**src/rtl/pe_net_interface_if.sv**
```systemverilog
// PE/switch handshake bundle for the network interface.
// master: the interface block itself; slave: the PE and switch environment around it.
interface pe_net_interface_if;
  logic [31:0] i_pe_data;
  logic        i_pe_data_valid;
  logic        o_pe_data_ready;
  logic [31:0] o_pe_data;
  logic        o_pe_data_valid;
  logic        i_pe_data_ready;
  logic [31:0] o_net_data;
  logic        o_net_data_valid;
  logic        i_net_data_ready;
  logic [31:0] i_net_data;
  logic        i_net_data_valid;
  logic        o_net_data_ready;

  modport master (
    input  i_pe_data, i_pe_data_valid, i_pe_data_ready,
    input  i_net_data, i_net_data_valid, i_net_data_ready,
    output o_pe_data_ready, o_pe_data, o_pe_data_valid,
    output o_net_data, o_net_data_valid, o_net_data_ready
  );

  modport slave (
    output i_pe_data, i_pe_data_valid, i_pe_data_ready,
    output i_net_data, i_net_data_valid, i_net_data_ready,
    input  o_pe_data_ready, o_pe_data, o_pe_data_valid,
    input  o_net_data, o_net_data_valid, o_net_data_ready
  );
endinterface

```
**src/rtl/pe_net_interface.sv**
```systemverilog
// PE <-> NoC network interface: in-order TX FIFO, remote forwarding, local loopback
// and round-robin merge of loopback with switch traffic into the PE-bound stream.
module pe_net_interface #(
  parameter int ADDRESS    = 0,
  parameter int NUM_PE     = 8,
  parameter int FIFO_DEPTH = 4
) (
  input  logic                          clk,
  input  logic                          rst,
  pe_net_interface_if.master            bus,
  output logic [$clog2(FIFO_DEPTH):0]   o_fifo_count,
  output logic [15:0]                   o_tx_count,
  output logic [15:0]                   o_rx_count,
  output logic [15:0]                   o_drop_count
);
  localparam int PW = $clog2(FIFO_DEPTH);
  localparam int CW = PW + 1;
  localparam logic [8:0] NUM_PE_L = 9'(NUM_PE);
  localparam logic [7:0] ADDR_L   = 8'(ADDRESS);

  logic [31:0]   mem_q [FIFO_DEPTH];
  logic [PW-1:0] rd_ptr_q, wr_ptr_q;
  logic [CW-1:0] cnt_q, cnt_d;
  logic          net_vld_q, pe_vld_q, rr_net_q;
  logic [31:0]   net_data_q, pe_data_q;
  logic [15:0]   tx_cnt_q, rx_cnt_q, drop_cnt_q;

  logic        full, empty, push, pop;
  logic        head_drop, head_local, head_remote;
  logic        net_can_load, pe_can_load, contended;
  logic        grant_net, grant_local, net_load, pe_load;
  logic [31:0] head;

  assign full  = (cnt_q == CW'(FIFO_DEPTH));
  assign empty = (cnt_q == '0);
  assign head  = mem_q[rd_ptr_q];
  assign push  = bus.i_pe_data_valid & ~full;

  always_comb begin
    head_drop   = 1'b0;
    head_local  = 1'b0;
    head_remote = 1'b0;
    if (!empty) begin
      if ({1'b0, head[31:24]} >= NUM_PE_L) head_drop   = 1'b1;
      else if (head[31:24] == ADDR_L)      head_local  = 1'b1;
      else                                 head_remote = 1'b1;
    end
  end

  // An output register can take new data when empty or being drained on this edge.
  assign net_can_load = ~net_vld_q | bus.i_net_data_ready;
  assign pe_can_load  = ~pe_vld_q  | bus.i_pe_data_ready;

  assign contended   = head_local & bus.i_net_data_valid;
  assign grant_net   = bus.i_net_data_valid & (~head_local | rr_net_q);
  assign grant_local = head_local & ~grant_net;

  assign net_load = head_remote & net_can_load;
  assign pe_load  = pe_can_load & (grant_net | grant_local);
  assign pop      = head_drop | net_load | (grant_local & pe_can_load);

  always_comb begin
    cnt_d = cnt_q;
    case ({push, pop})
      2'b10:   cnt_d = cnt_q + 1'b1;
      2'b01:   cnt_d = cnt_q - 1'b1;
      default: cnt_d = cnt_q;
    endcase
  end

  // Storage array carries no reset: occupancy and pointers alone decide what is valid.
  always_ff @(posedge clk) begin
    if (push) mem_q[wr_ptr_q] <= bus.i_pe_data;
  end

  always_ff @(posedge clk or posedge rst) begin
    if (rst) begin
      rd_ptr_q   <= '0;
      wr_ptr_q   <= '0;
      cnt_q      <= '0;
      net_vld_q  <= 1'b0;
      net_data_q <= '0;
      pe_vld_q   <= 1'b0;
      pe_data_q  <= '0;
      rr_net_q   <= 1'b1;
      tx_cnt_q   <= '0;
      rx_cnt_q   <= '0;
      drop_cnt_q <= '0;
    end else begin
      cnt_q <= cnt_d;
      if (push) wr_ptr_q <= wr_ptr_q + 1'b1;
      if (pop)  rd_ptr_q <= rd_ptr_q + 1'b1;

      if (net_load) begin
        net_vld_q  <= 1'b1;
        net_data_q <= head;
      end else if (bus.i_net_data_ready) begin
        net_vld_q  <= 1'b0;
      end

      if (pe_load) begin
        pe_vld_q  <= 1'b1;
        pe_data_q <= grant_net ? bus.i_net_data : head;
      end else if (bus.i_pe_data_ready) begin
        pe_vld_q  <= 1'b0;
      end

      // The loser of a contended grant gets priority next time.
      if (contended && pe_can_load) rr_net_q <= grant_local;

      if (net_vld_q && bus.i_net_data_ready) tx_cnt_q   <= tx_cnt_q + 1'b1;
      if (pe_vld_q && bus.i_pe_data_ready)   rx_cnt_q   <= rx_cnt_q + 1'b1;
      if (head_drop)                         drop_cnt_q <= drop_cnt_q + 1'b1;
    end
  end

  assign bus.o_pe_data_ready  = ~full;
  assign bus.o_net_data_ready = pe_can_load & grant_net;
  assign bus.o_net_data       = net_data_q;
  assign bus.o_net_data_valid = net_vld_q;
  assign bus.o_pe_data        = pe_data_q;
  assign bus.o_pe_data_valid  = pe_vld_q;
  assign o_fifo_count         = cnt_q;
  assign o_tx_count           = tx_cnt_q;
  assign o_rx_count           = rx_cnt_q;
  assign o_drop_count         = drop_cnt_q;
endmodule

```
**src/flat_wrapper.sv**
```systemverilog
// flat-port wrapper written by rule: the top's interface ports become plain ports
module pe_net_interface_flat 
#(
  parameter int ADDRESS    = 0,
  parameter int NUM_PE     = 8,
  parameter int FIFO_DEPTH = 4
)
  (clk, rst, o_fifo_count, o_tx_count, o_rx_count, o_drop_count, bus_i_pe_data, bus_i_pe_data_valid, bus_i_pe_data_ready, bus_i_net_data, bus_i_net_data_valid, bus_i_net_data_ready, bus_o_pe_data_ready, bus_o_pe_data, bus_o_pe_data_valid, bus_o_net_data, bus_o_net_data_valid, bus_o_net_data_ready);
  pe_net_interface_if bus_i ();
  input  logic clk;
  input  logic rst;
  output logic [$clog2(FIFO_DEPTH):0] o_fifo_count;
  output logic [15:0] o_tx_count;
  output logic [15:0] o_rx_count;
  output logic [15:0] o_drop_count;
  input wire logic [$bits(bus_i.i_pe_data)-1:0] bus_i_pe_data;
  input wire logic [$bits(bus_i.i_pe_data_valid)-1:0] bus_i_pe_data_valid;
  input wire logic [$bits(bus_i.i_pe_data_ready)-1:0] bus_i_pe_data_ready;
  input wire logic [$bits(bus_i.i_net_data)-1:0] bus_i_net_data;
  input wire logic [$bits(bus_i.i_net_data_valid)-1:0] bus_i_net_data_valid;
  input wire logic [$bits(bus_i.i_net_data_ready)-1:0] bus_i_net_data_ready;
  output wire logic [$bits(bus_i.o_pe_data_ready)-1:0] bus_o_pe_data_ready;
  output wire logic [$bits(bus_i.o_pe_data)-1:0] bus_o_pe_data;
  output wire logic [$bits(bus_i.o_pe_data_valid)-1:0] bus_o_pe_data_valid;
  output wire logic [$bits(bus_i.o_net_data)-1:0] bus_o_net_data;
  output wire logic [$bits(bus_i.o_net_data_valid)-1:0] bus_o_net_data_valid;
  output wire logic [$bits(bus_i.o_net_data_ready)-1:0] bus_o_net_data_ready;
  assign bus_i.i_pe_data = bus_i_pe_data;
  assign bus_i.i_pe_data_valid = bus_i_pe_data_valid;
  assign bus_i.i_pe_data_ready = bus_i_pe_data_ready;
  assign bus_i.i_net_data = bus_i_net_data;
  assign bus_i.i_net_data_valid = bus_i_net_data_valid;
  assign bus_i.i_net_data_ready = bus_i_net_data_ready;
  assign bus_o_pe_data_ready = bus_i.o_pe_data_ready;
  assign bus_o_pe_data = bus_i.o_pe_data;
  assign bus_o_pe_data_valid = bus_i.o_pe_data_valid;
  assign bus_o_net_data = bus_i.o_net_data;
  assign bus_o_net_data_valid = bus_i.o_net_data_valid;
  assign bus_o_net_data_ready = bus_i.o_net_data_ready;
  pe_net_interface #(.ADDRESS(ADDRESS), .NUM_PE(NUM_PE), .FIFO_DEPTH(FIFO_DEPTH)) u_core (.clk(clk), .rst(rst), .bus(bus_i), .o_fifo_count(o_fifo_count), .o_tx_count(o_tx_count), .o_rx_count(o_rx_count), .o_drop_count(o_drop_count));
endmodule
```
**config.mk**
```make
export PLATFORM = asap7
export DESIGN_NAME = pe_net_interface_flat
export DESIGN_NICKNAME = d
export VERILOG_FILES = /design/src/rtl/pe_net_interface_if.sv /design/src/rtl/pe_net_interface.sv /design/src/flat_wrapper.sv
export SDC_FILE = /design/constraint.sdc
export NUM_CORES = 1
export LEC_CHECK = 0
export BUFFER_PORTS_ARGS = -buffer_cell BUFx2_ASAP7_75t_R
export CORE_MARGIN = 3
export CORE_UTILIZATION = 48
export CORNER = BC
export CTS_BUF_LIST = BUFx2_ASAP7_75t_R
export CTS_CLUSTER_DIAMETER = 40
export DETAILED_ROUTE_END_ITERATION = 10
export PLACE_DENSITY_LB_ADDON = 0.15
export SKIP_CTS_REPAIR_TIMING = 1
export SYNTH_ARGS = -nofsm -noshare
export SYNTH_HDL_FRONTEND = slang
export SYNTH_SLANG_ARGS = --single-unit
export TNS_END_PERCENT = 30
```
**constraint.sdc**
```tcl
# times in ps, capacitances in fF
create_clock -name clk -period 633 [get_ports clk]
set_input_delay 126.6 -clock clk [delete_from_list [all_inputs] [get_ports clk]]
set_output_delay 126.6 -clock clk [all_outputs]
set_load 2 [all_outputs]
```
Word-level counts from Yosys, hierarchy flattened
Memory sizes are Yosys's and may differ from the RTL's.
Index checks and enable logic that the tools add are counted.
{"block": "word_totals", "regBits": 122, "latch_bits": 0, "mem_bits_rw": 128, "rom_bits": 0, "out_inout_bits": 119, "elab_cells": 66, "mem_count": 1}
{"block": "classes", "n_addsub": 7, "n_mul": 0, "div_mod_pow": 0, "n_lt_le_gt_ge": 1, "n_eq_ne": 3, "shifts": 0, "mux": 16, "bitwise_logic": 19, "reduce_logical": 8}
{"name": "u_core.mem_q", "depth": 4, "word_bits": 32, "read_ports": 1, "rd_clocked_by_memory_dff": 0, "wr": 1, "line_no": "pe_net_interface.sv:21", "text": "logic [31:0] mem_q [FIFO_DEPTH];"}
{"operator": "$add 16x1->16 const B", "n": 3}
{"operator": "$mux 32", "n": 1}
{"operator": "$mux 1", "n": 14}
{"operator": "$and 1x1->1", "n": 8}
{"operator": "$ge 8x4->1 const B", "n": 1}
{"operator": "$logic_not 8->1", "n": 1}
{"operator": "$or 1x1->1", "n": 6}
{"operator": "$pmux 3 s2", "n": 1}
{"operator": "$reduce_bool 2->1", "n": 3}
{"operator": "$not 1->1", "n": 5}
{"operator": "$add 2x1->2 const B", "n": 2}
{"operator": "$add 3x1->3 const B", "n": 1}
{"operator": "$eq 3x3->1 const B", "n": 1}
{"operator": "$logic_and 1x1->1", "n": 3}
{"operator": "$logic_not 3->1", "n": 1}
{"operator": "$sub 3x1->3 const B", "n": 1}
{"operator": "$eq 2x1->1 const B", "n": 1}
{"operator": "$eq 2x2->1 const B", "n": 1}

Logic depth before layout (Yosys ltp)
Gate-level depths: netlist of the first run.
An unclocked memory read counts as a cell.
{"block": "logic_depth", "depth_word": 14, "ltp_mapped": 11, "depth_no_buf": 7}

Worst setup path after synthesis of the first run
No wires, ideal clock.
{"block": "synth_path", "path_kind": "register -> output", "from": "register u_core.rd_ptr_q[1]", "to": "output bus_o_net_data_ready", "arrival_time_ps": 234.1, "required_ps": 506.4, "slack_ps": 272.3, "stages_incl_launch_ff": 9, "path_buffers": 2, "path_cell_list": "DFFASRHQNx1 -> INVx1 -> AO211x2 -> AND4x1 -> AND3x1 -> AO21x1 -> BUFx2 -> AND3x1 -> BUFx3"}
{"block": "synth_between", "elab_chain_cells": 9, "elab_cells_between_ends": 10}
{"item": "start, declared", "line_no": "pe_net_interface.sv:22", "text": "logic [PW-1:0] rd_ptr_q, wr_ptr_q;"}
{"item": "start signal, assigned", "line_no": "pe_net_interface.sv:92", "text": "if (pop) rd_ptr_q <= rd_ptr_q + 1'b1;"}
{"item": "$mem_v2 4x32 (*)"}
{"item": "branches (longest 2 deep; another with $ge 8x4->1)"}
{"item": "$mux 1 (*)", "line_no": "pe_net_interface.sv:44", "text": "if ({1'b0, head[31:24]} >= NUM_PE_L) head_drop = 1'b1;"}
{"item": "$mux 1 (*)", "line_no": "pe_net_interface.sv:43", "text": "if (!empty) begin"}
{"item": "$not 1->1 (*)", "line_no": "pe_net_interface.sv:55", "text": "assign grant_net = bus.i_net_data_valid & (~head_local | rr_net_q);"}
{"item": "$or 1x1->1 (*)", "line_no": "pe_net_interface.sv:55"}
{"item": "$and 1x1->1 (*)", "line_no": "pe_net_interface.sv:55"}
{"item": "$and 1x1->1 (*)", "line_no": "pe_net_interface.sv:118", "text": "assign bus.o_net_data_ready = pe_can_load & grant_net;"}
{"item": "end, declared", "line_no": "flat_wrapper.sv:27", "text": "output wire logic [$bits(bus_i.o_net_data_ready)-1:0] bus_o_net_data_ready;"}
Mark *: on every way between the ends.

Worst setup path in the final report of the first run
Ends and elaborated chain as after synthesis.

==> tab_implementation.tex, run 1 <==
\begin{tabular}{lr}
\hline
Metric & Value \\
\hline
\multicolumn{2}{l}{\textbf{STA}} \\
Fmax achieved & around 1800 MHz \\
Setup violations, final & 0 \\
Slew of the pin with the lowest slew margin & $\sim$240 ps \\
Setup TNS Final & 0 ps \\
Worst clock skew & 6.57 ps \\
Number of hold-slack violations in the final timing report & 0 \\
Time the worst path needs with I/O delays and setup & between 500 and 600 ps \\
Final max-slew violation count & 0 \\
Headroom to the max-slew limit & 23.8\% \\
Hold Slack & $\sim$42 ps \\
Fin crit share & approximately nine tenths \\
Setup repair after global routing missed its margin & false \\
\multicolumn{2}{l}{\textbf{Detailed routing}} \\
Via count normalized by instance count & slightly below 7 \\
M4 routed WL & 450 um \\
Remaining number of nets flagged by the antenna check after routing & 0 \\
Sum of routed wire segments on M2 & approximately 1600 um \\
Detailed-route wire length & approximately 3800 um \\
Number of DRC violations after detailed routing & 0 \\
Total via count after detailed routing & $\sim$11000 \\
Length of routed M3 wiring & about 1600 um \\
First-pass iteration count of the detailed router & 4 \\
Iter 0 DRT Violations & between 200 and 250 \\
Routed len/inst & 2.28 um \\
\multicolumn{2}{l}{\textbf{Yosys}} \\
Mean Syn Cell Area & about 0.14 um\^{}2 \\
Async set-or-reset flop fraction in the synthesized netlist & 48.8\% \\
Most area-hungry cell type in the Yosys netlist & DFFASRHQNx1 \\
Portion of synthesized cell area occupied by the leading cell type & a little over a quarter \\
Count of different cell masters after synthesis & 32 \\
Netlist area before placement & between 150 and 200 um\^{}2 \\
Commonest register cell after synthesis & DFFHQNx1 \\
Syn Inst Count & roughly 1200 \\
Number of synthesis warnings & 1 \\
Cell types occupying the most area after synthesis & DFFASRHQNx1 27\%, DFFHQNx1 22\%, AO21x1 11\%, NOR2x1 6.8\%, OA21x2 4.6\% \\
Flip-flop and latch count after synthesis & 250 \\
Post-synthesis sequential area ratio & about half \\
\multicolumn{2}{l}{\textbf{Clock network}} \\
Clock slew seen by the registers of the worst setup and hold paths & 20 ps \\
CTS Buffer Depth & 3 \\
Clock tree from TritonCTS & done \\
Count of clock tree sinks & between 200 and 300 \\
H-tree depth & 2 \\
TritonCTS Buffers & 45 \\
Clock root buffer master & BUFx2 \\
Clock latency on the worst-skew pair & a little over 70 ps \\
\multicolumn{2}{l}{\textbf{Place}} \\
Placed cell area & 190 um\^{}2 \\
Number of buffers inserted by port buffering & $\sim$190 \\
Global placement routability congestion & around 0.56 \\
Placed Instances & 1593 \\
Post-DP HPWL & $\sim$2800 um \\
\multicolumn{2}{l}{\textbf{Setup path}} \\
Setup crit end kind & output port \\
Cell with the biggest individual delay on the critical path & AOI21x1 \\
Type of the setup path with the least slack & flop to output port \\
Startpoint kind of the worst setup timing path & flop \\
Most numerous cell on the critical path & AND4x1 \\
Cell chain of the critical path & BUFx6f -> AND2x2 -> AO211x2 -> AND4x1 -> AND4x1 -> BUFx3 -> AOI21x1 -> AND3x1 -> BUFx2 \\
Biggest cell delay along the critical path & 52 ps \\
Top cell family by delay on the critical path & simple AND/OR/NAND/NOR gates \\
Count of buffer and inverter cells on the critical path & 3 \\
Arrival @ worst endpoint & 439 ps \\
Critical path data required time & a little over 500 ps \\
Maximum fanout along the worst path & between 90 and 100 \\
\multicolumn{2}{l}{\textbf{Final layout}} \\
Number of standard cells in the final layout excluding fillers & 1668 \\
Net count, final & between 1500 and 2000 \\
Final std cell area, no fill & $\sim$200 um\^{}2 \\
Diodes inserted & 0 \\
Register area & $\sim$84 um\^{}2 \\
Number of fill cells & between 1500 and 2000 \\
Fraction of layout instances using a drive strength above 1 & 33.7\% \\
Area delta synth->final & 13.7\% \\
Area of the multi-input gates & roughly 76 um\^{}2 \\
\multicolumn{2}{l}{\textbf{GRT}} \\
Overall overflow remaining after global route & 0 \\
GRT Total Usage & under 10\% \\
Wire length of the first global-routing pass & 5680 um \\
Vias in the first global route & between 10000 and 15000 \\
Largest net degree at the start of global routing & 94 \\
\multicolumn{2}{l}{\textbf{Die}} \\
Number of placement rows & $\sim$70 \\
Die span in y & 24.9 um \\
I/O pin total & between 150 and 200 \\
Die area & 622 um\^{}2 \\
Placeable Area & around 350 um\^{}2 \\
Starting density of the core & between 40\% and 50\% \\
Die span in x & between 20 and 25 um \\
\multicolumn{2}{l}{\textbf{Power}} \\
Psw & roughly 1.2 mW \\
Static leakage & slightly below 100 nW \\
Combinational group share of total power & just under 50\% \\
Switching Share & 37.4\% \\
Internal power & 1.94 mW \\
Ratio of total power to cell area & 15800 nW/um\^{}2 \\
VDD IR-drop max & 4100 uV \\
Part of the total power dissipated in the clock network & a little under an eighth \\
Reg power frac & roughly two fifths \\
\multicolumn{2}{l}{\textbf{Job}} \\
Number of max-cap violations & 0 \\
\multicolumn{2}{l}{\textbf{Worst hold path}} \\
Worst hold path type & flop to flop \\
\multicolumn{2}{l}{\textbf{Status}} \\
Status & completed \\
\hline
\end{tabular}
## worst reg2reg max path: stages (launching register included)
cell	delay (ps)
DFFASRHQNx1	50
BUFx6f	40
NAND2x1	35
OA211x2	22
OR4x1	19
NOR3x1	30
BUFx3	47
NAND2x1	124
OR3x1	30
AND2x2	14
## cell type report
type | count | share of cell area (%)
sequential | 250 | 42.7
multi-input combinational | 729 | 38.7
timing repair buffer | 199 | 7.55
inverter | 155 | 3.50
tie | 122 | 2.72
clock buffer | 70 | 2.61
tap | 138 | 2.05
clock inverter | 5 | 0.149
## stage by stage
| stage | worst slack, ps | total power [mW] | utilization (%) |
|---|---|---|---|
| global route | 42.0 | 3.23 | 55.6 |
| CTS | 65.4 | 3.12 | 55.6 |
| floorplan | 189 | 2.52 | - |
| finish | 67.2 | 3.10 | 55.6 |
| global placement | 151 | 2.76 | 54.1 |
| detailed placement | 149 | 2.77 | 54.1 |
## cell usage in the layout (no fill, tap or decap), types with 17 or more instances in the layout
cell,netlist,layout
BUFx2,68,258
DFFHQNx1,128,128
TIEHIx1,1,122
AO21x1,211,211
OA21x2,77,77
OR2x2,31,31
OR3x1,17,17
OAI21x1,38,38
OA211x2,30,30
NOR2x1,134,134
INVx1,153,152
DFFASRHQNx1,122,122
NAND2x1,37,37
AND2x2,29,29
XNOR2x2,39,39
AO211x2,28,28
## synthesized netlist by cell type, types with 6 or more instances
cell type    count
INVx1          153
AND2x2          29
OR4x1           12
AO21x1         211
OR3x1           17
AO22x1           8
BUFx2           68
AO211x2         28
NOR2x1         134
OR2x2           31
OA21x2          77
OA211x2         30
DFFASRHQNx1    122
OR5x1            6
NAND2x1         37
AND3x1          10
XNOR2x2         39
DFFHQNx1       128
OAI21x1         38
BUFx3           11
## final timing paths
kind	to	cells past startpoint	slack (ps)	start
setup / recovery	bus_o_net_data_ready	9	67	u_core.rd_ptr_q[1]$_DFFE_PP0P_
hold / removal	u_core.o_tx_count[15]$_DFFE_PP0P_	2	42	u_core.o_tx_count[15]$_DFFE_PP0P_
setup reg to reg	u_core.bus.o_net_data[25]$_DFFE_PP0P_	9	205	u_core.rd_ptr_q[1]$_DFFE_PP0P_
hold reg to reg	u_core.o_tx_count[15]$_DFFE_PP0P_	2	42	u_core.o_tx_count[15]$_DFFE_PP0P_
max in group asynchronous	u_core.bus.o_net_data[14]$_DFFE_PP0P_	3	443	rst
min in group asynchronous	u_core.o_tx_count[11]$_DFFE_PP0P_	2	68	rst
## sequential cells by signal, summed over array words and instances (netlist names), 3 cells and up
| name | count |
|---|---|
| u_core.mem_q | 128 |
| u_core.bus.o_net_data | 32 |
| u_core.bus.o_pe_data | 32 |
| u_core.o_drop_count | 16 |
| u_core.o_rx_count | 16 |
| u_core.o_tx_count | 16 |
| u_core.o_fifo_count | 3 |
## kinds of logic (layout without fill, tap and decap cells)
family          Yosys count  after routing  synth area share [%]
flops                   250            250                  48.5
xor+xnor                 42             42                  3.93
compound gates          404            404                  25.4
simple gates            283            283                  14.7
buf+inv                 234            429                  7.39
other cells               1            122                0.0254
## power groups by stage
| stage | clock network, mW | logic [mW] | registers, mW |
|---|---|---|---|
| final | 0.360 | 1.52 | 1.22 |
| after global routing | 0.389 | 1.61 | 1.23 |
| after CTS | 0.367 | 1.54 | 1.22 |
| after detailed placement | 0 | 1.53 | 1.24 |
| after global placement | 0 | 1.52 | 1.24 |
| after floorplan | 0 | 1.30 | 1.22 |
## layer usage
metal  vias up  GRT usage (%)  part of all wire [%]
M4         160           3.02                    12
M3         594           12.3                    41
M2        6092           17.2                    41
M1        4445              -                     -
M7           -              0                     0
M6           2              0                     0
M5           6           2.94                   6.1
Note: power is estimated with default switching activity, not from simulation.
==> inputs of run 2 (changes only) <==
Settings changed: ABC_AREA set to 1.
==> tab_implementation.tex, run 2 <==
\begin{tabular}{lr}
\hline
Metric & Value \\
\hline
\multicolumn{2}{l}{\textbf{Detailed routing}} \\
Routed len/inst & 2.25 um (-0.98\%) \\
First-pass iteration count of the detailed router & 4 (unchanged) \\
Via count normalized by instance count & 6.68 (-1.3\%) \\
Iter 0 DRT Violations & 223 (-5.1\%) \\
Number of DRC violations after detailed routing & 0 (unchanged) \\
Detailed-route wire length & 3800 um (+0.21\%) \\
Total via count after detailed routing & 11300 (-0.14\%) \\
Remaining number of nets flagged by the antenna check after routing & 0 (unchanged) \\
\multicolumn{2}{l}{\textbf{Setup path}} \\
Reg2reg end & u\_core.bus.o\_pe\_data[31]\$\_DFFE\_PP0P\_ \\
Type of the setup path with the least slack & flop to output port \\
Critical path data required time & 506 ps (about the same) \\
Setup crit end kind & output port \\
Startpoint kind of the worst setup timing path & flop \\
Worst setup slack for register-to-register paths & 163 ps (-42 ps) \\
Maximum fanout along the worst path & 61 (-34\%) \\
Worst reg2reg path depth & 11 (+2) \\
Arrival @ worst endpoint & 405 ps (-35 ps) \\
Source of the worst register-to-register timing path & u\_core.rd\_ptr\_q[1]\$\_DFFE\_PP0P\_ \\
\multicolumn{2}{l}{\textbf{Final layout}} \\
Area delta synth->final & 13.9\% \\
Biggest register & u\_core.mem\_q \\
Post-layout util & 55.6\% (about the same) \\
Area of the multi-input gates & 76.2 um\^{}2 (+0.42\%) \\
Fraction of layout instances using a drive strength above 1 & 31.4\% (-2.4 points) \\
Register area & 83.6 um\^{}2 (unchanged) \\
Max FFs per register & 128 (unchanged) \\
Net count, final & 1585 (+0.83\%) \\
Most frequent cells in the layout & 260 x BUFx2, 209 x AO21x1, 151 x NOR2x1 \\
Most common library cell in the layout ignoring fill and taps & BUFx2 \\
Number of fill cells & 1938 (-0.77\%) \\
Diodes inserted & 0 (unchanged) \\
\multicolumn{2}{l}{\textbf{Worst hold path}} \\
Endpoint of the worst hold path & u\_core.bus.o\_pe\_data[14]\$\_DFFE\_PP0P\_ \\
Hold\_sp & u\_core.bus.o\_pe\_data[14]\$\_DFFE\_PP0P\_ \\
Worst hold path type & flop to flop \\
Number of cells traversed by the worst hold path & 1 (-1) \\
\multicolumn{2}{l}{\textbf{Die}} \\
Starting density of the core & 48.9\% (-0.051 points) \\
Die area & 620 um\^{}2 (-0.29\%) \\
Number of placement rows & 69 (unchanged) \\
Die span in x & 24.9 um (-0.14\%) \\
Die span in y & 24.9 um (-0.14\%) \\
Placeable Area & 351 um\^{}2 (-0.29\%) \\
I/O pin total & 189 (unchanged) \\
\multicolumn{2}{l}{\textbf{Yosys}} \\
Share of synthesized cell area in full adder, half adder and majority cells & 0\% (unchanged) \\
Most area-hungry cell type in the Yosys netlist & DFFASRHQNx1 \\
Post-synthesis sequential area ratio & 48.7\% (+0.19 points) \\
Async set-or-reset flop fraction in the synthesized netlist & 48.8\% (unchanged) \\
Portion of synthesized cell area occupied by the leading cell type & 27.0\% (+0.11 points) \\
Xor and xnor area share after synthesis & 3.85\% (-0.078 points) \\
Most instantiated library cell after synthesis & AO21x1 \\
Synth top cells by count & 209 x AO21x1, 152 x NOR2x1, 140 x INVx1 \\
Fraction of the mapped netlist area in compound gates & 21.2\% (-4.2 points) \\
Count of different cell masters after synthesis & 36 (+13\%) \\
Simple-gate share of the synthesized area & 19.3\% (+4.6 points) \\
Mean Syn Cell Area & 0.141 um\^{}2 (-0.80\%) \\
Netlist area before placement & 172 um\^{}2 (-0.39\%) \\
Syn Inst Count & 1219 (+0.41\%) \\
Cell types occupying the most area after synthesis & DFFASRHQNx1 27\%, DFFHQNx1 22\%, AO21x1 11\%, NOR2x1 7.8\%, NAND2x1 5.9\% \\
Commonest register cell after synthesis & DFFHQNx1 \\
Number of synthesis warnings & 1 (unchanged) \\
Dominant combinational cell family by area after synthesis & compound AO/OA/AOI/OAI gates \\
Flip-flop and latch count after synthesis & 250 (unchanged) \\
\multicolumn{2}{l}{\textbf{Clock network}} \\
TritonCTS Buffers & 45 (unchanged) \\
Clock latency on the worst-skew pair & 72 ps (about the same) \\
CTS Buffer Depth & 3 (unchanged) \\
Clock root buffer master & BUFx2 \\
Count of clock tree sinks & 250 (unchanged) \\
H-tree depth & 2 (unchanged) \\
Clock slew seen by the registers of the worst setup and hold paths & 18 ps (about the same) \\
Clock tree from TritonCTS & done \\
\multicolumn{2}{l}{\textbf{STA}} \\
Slew of the pin with the lowest slew margin & 250 ps (+6.50 ps) \\
Setup TNS Final & 0 ps (unchanged) \\
Setup repair after global routing missed its margin & false \\
Time the worst path needs with I/O delays and setup & 531 ps (-34.6 ps) \\
Fin crit share & 83.9\% (-5.5 points) \\
Final max-slew violation count & 0 (unchanged) \\
Headroom to the max-slew limit & 21.7\% (-2.0 points) \\
Fmax achieved & 1880 MHz (+6.5\%) \\
Setup violations, final & 0 (unchanged) \\
Worst clock skew & 7.56 ps (+0.991 ps) \\
Number of hold-slack violations in the final timing report & 0 (unchanged) \\
\multicolumn{2}{l}{\textbf{GRT}} \\
Wire length of the first global-routing pass & 5690 um (+0.12\%) \\
GRT Total Usage & 7.17\% (about the same) \\
Vias in the first global route & 9984 (-1.0\%) \\
Overall overflow remaining after global route & 0 (unchanged) \\
Largest net degree at the start of global routing & 79 (-16\%) \\
\multicolumn{2}{l}{\textbf{Job}} \\
Number of max-cap violations & 0 (unchanged) \\
\multicolumn{2}{l}{\textbf{Power}} \\
VDD IR-drop max & 5030 uV (+23\%) \\
Ratio of total power to cell area & 14700 nW/um\^{}2 (-7.0\%) \\
Static leakage & 99.5 nW (+1.8\%) \\
\multicolumn{2}{l}{\textbf{Place}} \\
Global placement routability congestion & 0.571 (+1.3\%) \\
Number of buffers inserted by port buffering & 188 (unchanged) \\
Post-DP HPWL & 2690 um (-2.3\%) \\
\multicolumn{2}{l}{\textbf{Status}} \\
Status & completed \\
\hline
\end{tabular}
run 2: routing by layer:
layer  vias up  part of all wire [%]  wire length (um)  global-route usage (%)
M7           -                     0                 0                       0
M6           0                     0                 0                       0
M5           2                   6.3               240                    3.02
M4         168                    11               422                    3.07
M3         573                    41              1550                    12.2
M2        6152                    42              1590                    17.3
M1        4388                     -                 -                       -
run 2: critical path: stages (launching register included):
cell and delay, ps:
DFFASRHQNx1 56, BUFx3 43, OAI21x1 38, NOR2x2 14, NOR2x2 10, NOR2x2 10
NAND3x2 21, NOR2x2 15, AO21x2 45, NOR2x1 13, BUFx2 18
run 2: area by class of cell:
class                   instances  area share (%)
repair buffers                191            7.15
multi-input cells             762            39.0
tie cells                     122            2.73
clock buffers                  72            2.69
clock inverters                10           0.306
well taps                     138            2.06
inverters                     143            3.29
flip-flops and latches        250            42.8
run 2: where the power goes:
group | total (mW) | internal (mW) | switching, mW
logic | 1.36 | 0.661 | 0.701
registers | 1.14 | 0.962 | 0.175
clock network | 0.375 | 0.152 | 0.224
total | 2.88 | 1.78 | 1.10
run 2: metrics by stage:
step / cell area (um^2) / hold WS, ps / power [mW] / worst slack (ps) / std cells
2_1_floorplan: 177 / 38.3 / 2.31 / 189 / 1340
3_3_place_gp: 190 / 39.6 / 2.51 / 203 / 1606
3_5_place_dp: 190 / 39.8 / 2.52 / 198 / 1606
4_1_cts: 195 / 39.9 / 2.89 / 117 / 1688
5_1_grt: 195 / 40.5 / 2.99 / 80.0 / 1688
6_report: 195 / 40.0 / 2.88 / 102 / 1688
run 2: kinds of logic (layout without fill, tap and decap cells):
family                 Yosys count  after routing
AO/OA/AOI/OAI                  370            370
XOR/XNOR                        41             41
buffers and inverters          206            416
flip-flops                     250            250
other                            1            122
AND/OR/NAND/NOR                351            351
run 2: worst max-delay path by stage:
stage                                         startpoint                              endpoint  slack (ps)  cells past startpoint
after floorplan                                      rst           u_core.rr_net_q$_DFFE_PP1P_         189                      1
after global placement    u_core.rd_ptr_q[1]$_DFFE_PP0P_                  bus_o_net_data_ready         203                     10
after detailed placement  u_core.rd_ptr_q[1]$_DFFE_PP0P_  u_core.bus.o_pe_data[29]$_DFFE_PP0P_         198                     11
after CTS                 u_core.rd_ptr_q[1]$_DFFE_PP0P_                  bus_o_net_data_ready         117                     10
after global routing      u_core.rd_ptr_q[1]$_DFFE_PP0P_                  bus_o_net_data_ready          80                     10
final                     u_core.rd_ptr_q[1]$_DFFE_PP0P_                  bus_o_net_data_ready         102                     10
==> inputs of run 3 (changes only) <==
Clock period 633 ps to 439 ps, I/O delays scaled along.
==> tab_implementation.tex, run 3 (synthesized netlist as in run 2, its figures left out) <==
\begin{tabular}{lr}
\hline
Metric & Value \\
\hline
\multicolumn{2}{l}{\textbf{Status}} \\
Status & completed \\
\multicolumn{2}{l}{\textbf{Place}} \\
Global placement routability congestion & 0.564 (-1.3\%) \\
Placed cell area & 191 um\^{}2 (+0.72\%) \\
Post-DP HPWL & 2710 um (+0.91\%) \\
Number of buffers inserted by port buffering & 188 (unchanged) \\
\multicolumn{2}{l}{\textbf{Power}} \\
Ratio of total power to cell area & 21000 nW/um\^{}2 (+42\%) \\
Internal power & 2.54 mW (+43\%) \\
Part of the total power dissipated in the clock network & 12.3\% (-0.8 points) \\
Reg power frac & 39.9\% (+0.4 points) \\
VDD IR-drop max & 6790 uV (+35\%) \\
Switching Share & 38.3\% (about the same) \\
Combinational group share of total power & 47.7\% (+0.3 points) \\
Psw & 1.57 mW (+43\%) \\
Power after layout & 4.11 mW (+43\%) \\
Static leakage & 101 nW (+1.2\%) \\
\multicolumn{2}{l}{\textbf{Setup path}} \\
Arrival @ worst endpoint & 332 ps (-72 ps) \\
Critical path data required time & 351 ps (-155 ps) \\
Startpoint kind of the worst setup timing path & flop \\
Setup crit end kind & output port \\
Maximum fanout along the worst path & 61 (unchanged) \\
Cell with the biggest individual delay on the critical path & DFFASRHQNx1 \\
Biggest cell delay along the critical path & 59 ps (+3 ps) \\
Type of the setup path with the least slack & flop to output port \\
Cell chain of the critical path & BUFx6f -> OAI21x1 -> NOR2x1 -> NOR2x1 -> NOR2x2 -> NAND3x2 -> NOR2x2 -> AO21x2 -> NOR2x1 -> BUFx2 \\
Most numerous cell on the critical path & NOR2x1 \\
\multicolumn{2}{l}{\textbf{Final layout}} \\
Most common library cell in the layout ignoring fill and taps & BUFx2 \\
Final std cell area, no fill & 196 um\^{}2 (+0.37\%) \\
Max FFs per register & 128 (unchanged) \\
Fraction of layout instances using a drive strength above 1 & 31.4\% (+0.044 points) \\
Number of fill cells & 1932 (-0.31\%) \\
Area of the multi-input gates & 76.2 um\^{}2 (unchanged) \\
Biggest register & u\_core.mem\_q \\
Net count, final & 1595 (+0.63\%) \\
Area delta synth->final & 14.3\% \\
Post-layout util & 55.9\% (+0.20 points) \\
Most frequent cells in the layout & 253 x BUFx2, 209 x AO21x1, 151 x NOR2x1 \\
Register area & 83.6 um\^{}2 (unchanged) \\
Diodes inserted & 0 (unchanged) \\
\multicolumn{2}{l}{\textbf{GRT}} \\
Overall overflow remaining after global route & 0 (unchanged) \\
Vias in the first global route & 10100 (+0.98\%) \\
GRT Total Usage & 7.08\% (-0.089 points) \\
Wire length of the first global-routing pass & 5640 um (-0.74\%) \\
Largest net degree at the start of global routing & 67 (-15\%) \\
\multicolumn{2}{l}{\textbf{Detailed routing}} \\
Sum of routed wire segments on M2 & 1560 um (-2.3\%) \\
Number of DRC violations after detailed routing & 0 (unchanged) \\
M4 routed WL & 466 um (+10\%) \\
Length of routed M3 wiring & 1480 um (-4.6\%) \\
Routed len/inst & 2.22 um (-1.6\%) \\
Total via count after detailed routing & 11200 (-0.44\%) \\
Remaining number of nets flagged by the antenna check after routing & 0 (unchanged) \\
First-pass iteration count of the detailed router & 4 (unchanged) \\
Via count normalized by instance count & 6.65 (-0.50\%) \\
Iter 0 DRT Violations & 229 (+2.7\%) \\
Detailed-route wire length & 3740 um (-1.6\%) \\
\multicolumn{2}{l}{\textbf{Clock network}} \\
Clock slew seen by the registers of the worst setup and hold paths & 20 ps (about the same) \\
H-tree depth & 2 (unchanged) \\
Clock root buffer master & BUFx2 \\
Clock tree from TritonCTS & done \\
Count of clock tree sinks & 250 (unchanged) \\
Clock latency on the worst-skew pair & 73 ps (about the same) \\
CTS Buffer Depth & 3 (unchanged) \\
TritonCTS Buffers & 44 (-2.2\%) \\
\multicolumn{2}{l}{\textbf{STA}} \\
Fin crit share & a little over nine tenths \\
Slew of the pin with the lowest slew margin & 197 ps (-53.3 ps) \\
Setup repair after global routing missed its margin & false \\
Fmax achieved & 2380 MHz \\
Final max-slew violation count & 0 (unchanged) \\
Time the worst path needs with I/O delays and setup & about 420 ps \\
Setup violations, final & 0 (unchanged) \\
Worst clock skew & 7.49 ps (-0.0660 ps) \\
Headroom to the max-slew limit & 38.4\% (+17 points) \\
Number of hold-slack violations in the final timing report & 0 (unchanged) \\
Setup TNS Final & 0 ps (unchanged) \\
\multicolumn{2}{l}{\textbf{Die}} \\
Die span in y & 24.9 um (unchanged) \\
Number of placement rows & 69 (unchanged) \\
Die area & 620 um\^{}2 (unchanged) \\
Placeable Area & 351 um\^{}2 (unchanged) \\
Die span in x & 24.9 um (unchanged) \\
Starting density of the core & 48.9\% (unchanged) \\
I/O pin total & 189 (unchanged) \\
\multicolumn{2}{l}{\textbf{Job}} \\
Number of max-cap violations & 0 (unchanged) \\
\multicolumn{2}{l}{\textbf{Worst hold path}} \\
Worst hold path type & input pin to flop \\
\hline
\end{tabular}
## run 3: cell count changes in the layout (fill, tap and decap cells not counted), sizes merged
cell / delta
BUF: +4
INV: -3
## run 3: path summary, 6_finish.rpt
check	start	end	slack, ps	cells past startpoint
worst max-delay path	u_core.rd_ptr_q[1]$_DFFE_PP0P_	bus_o_net_data_ready	19	10
worst min-delay path	bus_i_net_data[3]	u_core.bus.o_pe_data[3]$_DFFE_PP0P_	30	3
worst max register to register	u_core.rd_ptr_q[1]$_DFFE_PP0P_	u_core.bus.o_pe_data[5]$_DFFE_PP0P_	68	12
worst min register to register	u_core.bus.o_pe_data[22]$_DFFE_PP0P_	u_core.bus.o_pe_data[22]$_DFFE_PP0P_	40	1
max in group asynchronous	rst	u_core.bus.o_net_data[10]$_DFFE_PP0P_	305	3
min in group asynchronous	rst	u_core.bus.o_pe_data[31]$_DFFE_PP0P_	41	2
## run 3: stage by stage
| step | hold WS (ps) | setup WS [ps] | std cells |
|---|---|---|---|
| 2_1_floorplan | 38.3 | 33.4 | 1340 |
| 3_3_place_gp | 39.5 | 92.7 | 1617 |
| 3_5_place_dp | 39.7 | 88.5 | 1617 |
| 4_1_cts | 25.1 | 22.7 | 1689 |
| 5_1_grt | 21.1 | 1.39 | 1689 |
| 6_report | 29.8 | 18.7 | 1689 |
## run 3: cell type report
type | instances | area share [%]
Sequential cell | 250 | 42.6
Multi-Input combinational cell | 762 | 38.9
Timing Repair Buffer | 202 | 7.82
Inverter | 143 | 3.28
Tie cell | 122 | 2.72
Clock buffer | 65 | 2.42
Tap cell | 138 | 2.05
Clock inverter | 7 | 0.230
## run 3: layer usage
metal	GRT usage (%)	vias to the layer above	part of all wire [%]
M4	3.35	163	12
M1	-	4398	-
M3	11.8	632	39
M5	2.85	4	6.4
M6	0	0	0
M7	0	-	0
M2	17.2	6036	42
## run 3: power groups by stage
stage	registers, mW	clock network, mW	logic [mW]
2_1_floorplan	1.65	0	1.69
3_3_place_gp	1.67	0	1.96
3_5_place_dp	1.67	0	1.97
4_1_cts	1.64	0.517	1.98
5_1_grt	1.66	0.548	2.07
6_report	1.64	0.507	1.96
## run 3: worst max-delay path, delay by kind of cell, from the launching register on
| kind | cells | cell delay (ps) |
|---|---|---|
| AND/OR/NAND/NOR | 6 | 80 |
| AO/OA/AOI/OAI | 2 | 46 |
| flip-flops | 1 | 59 |
| buffers and inverters | 2 | 49 |
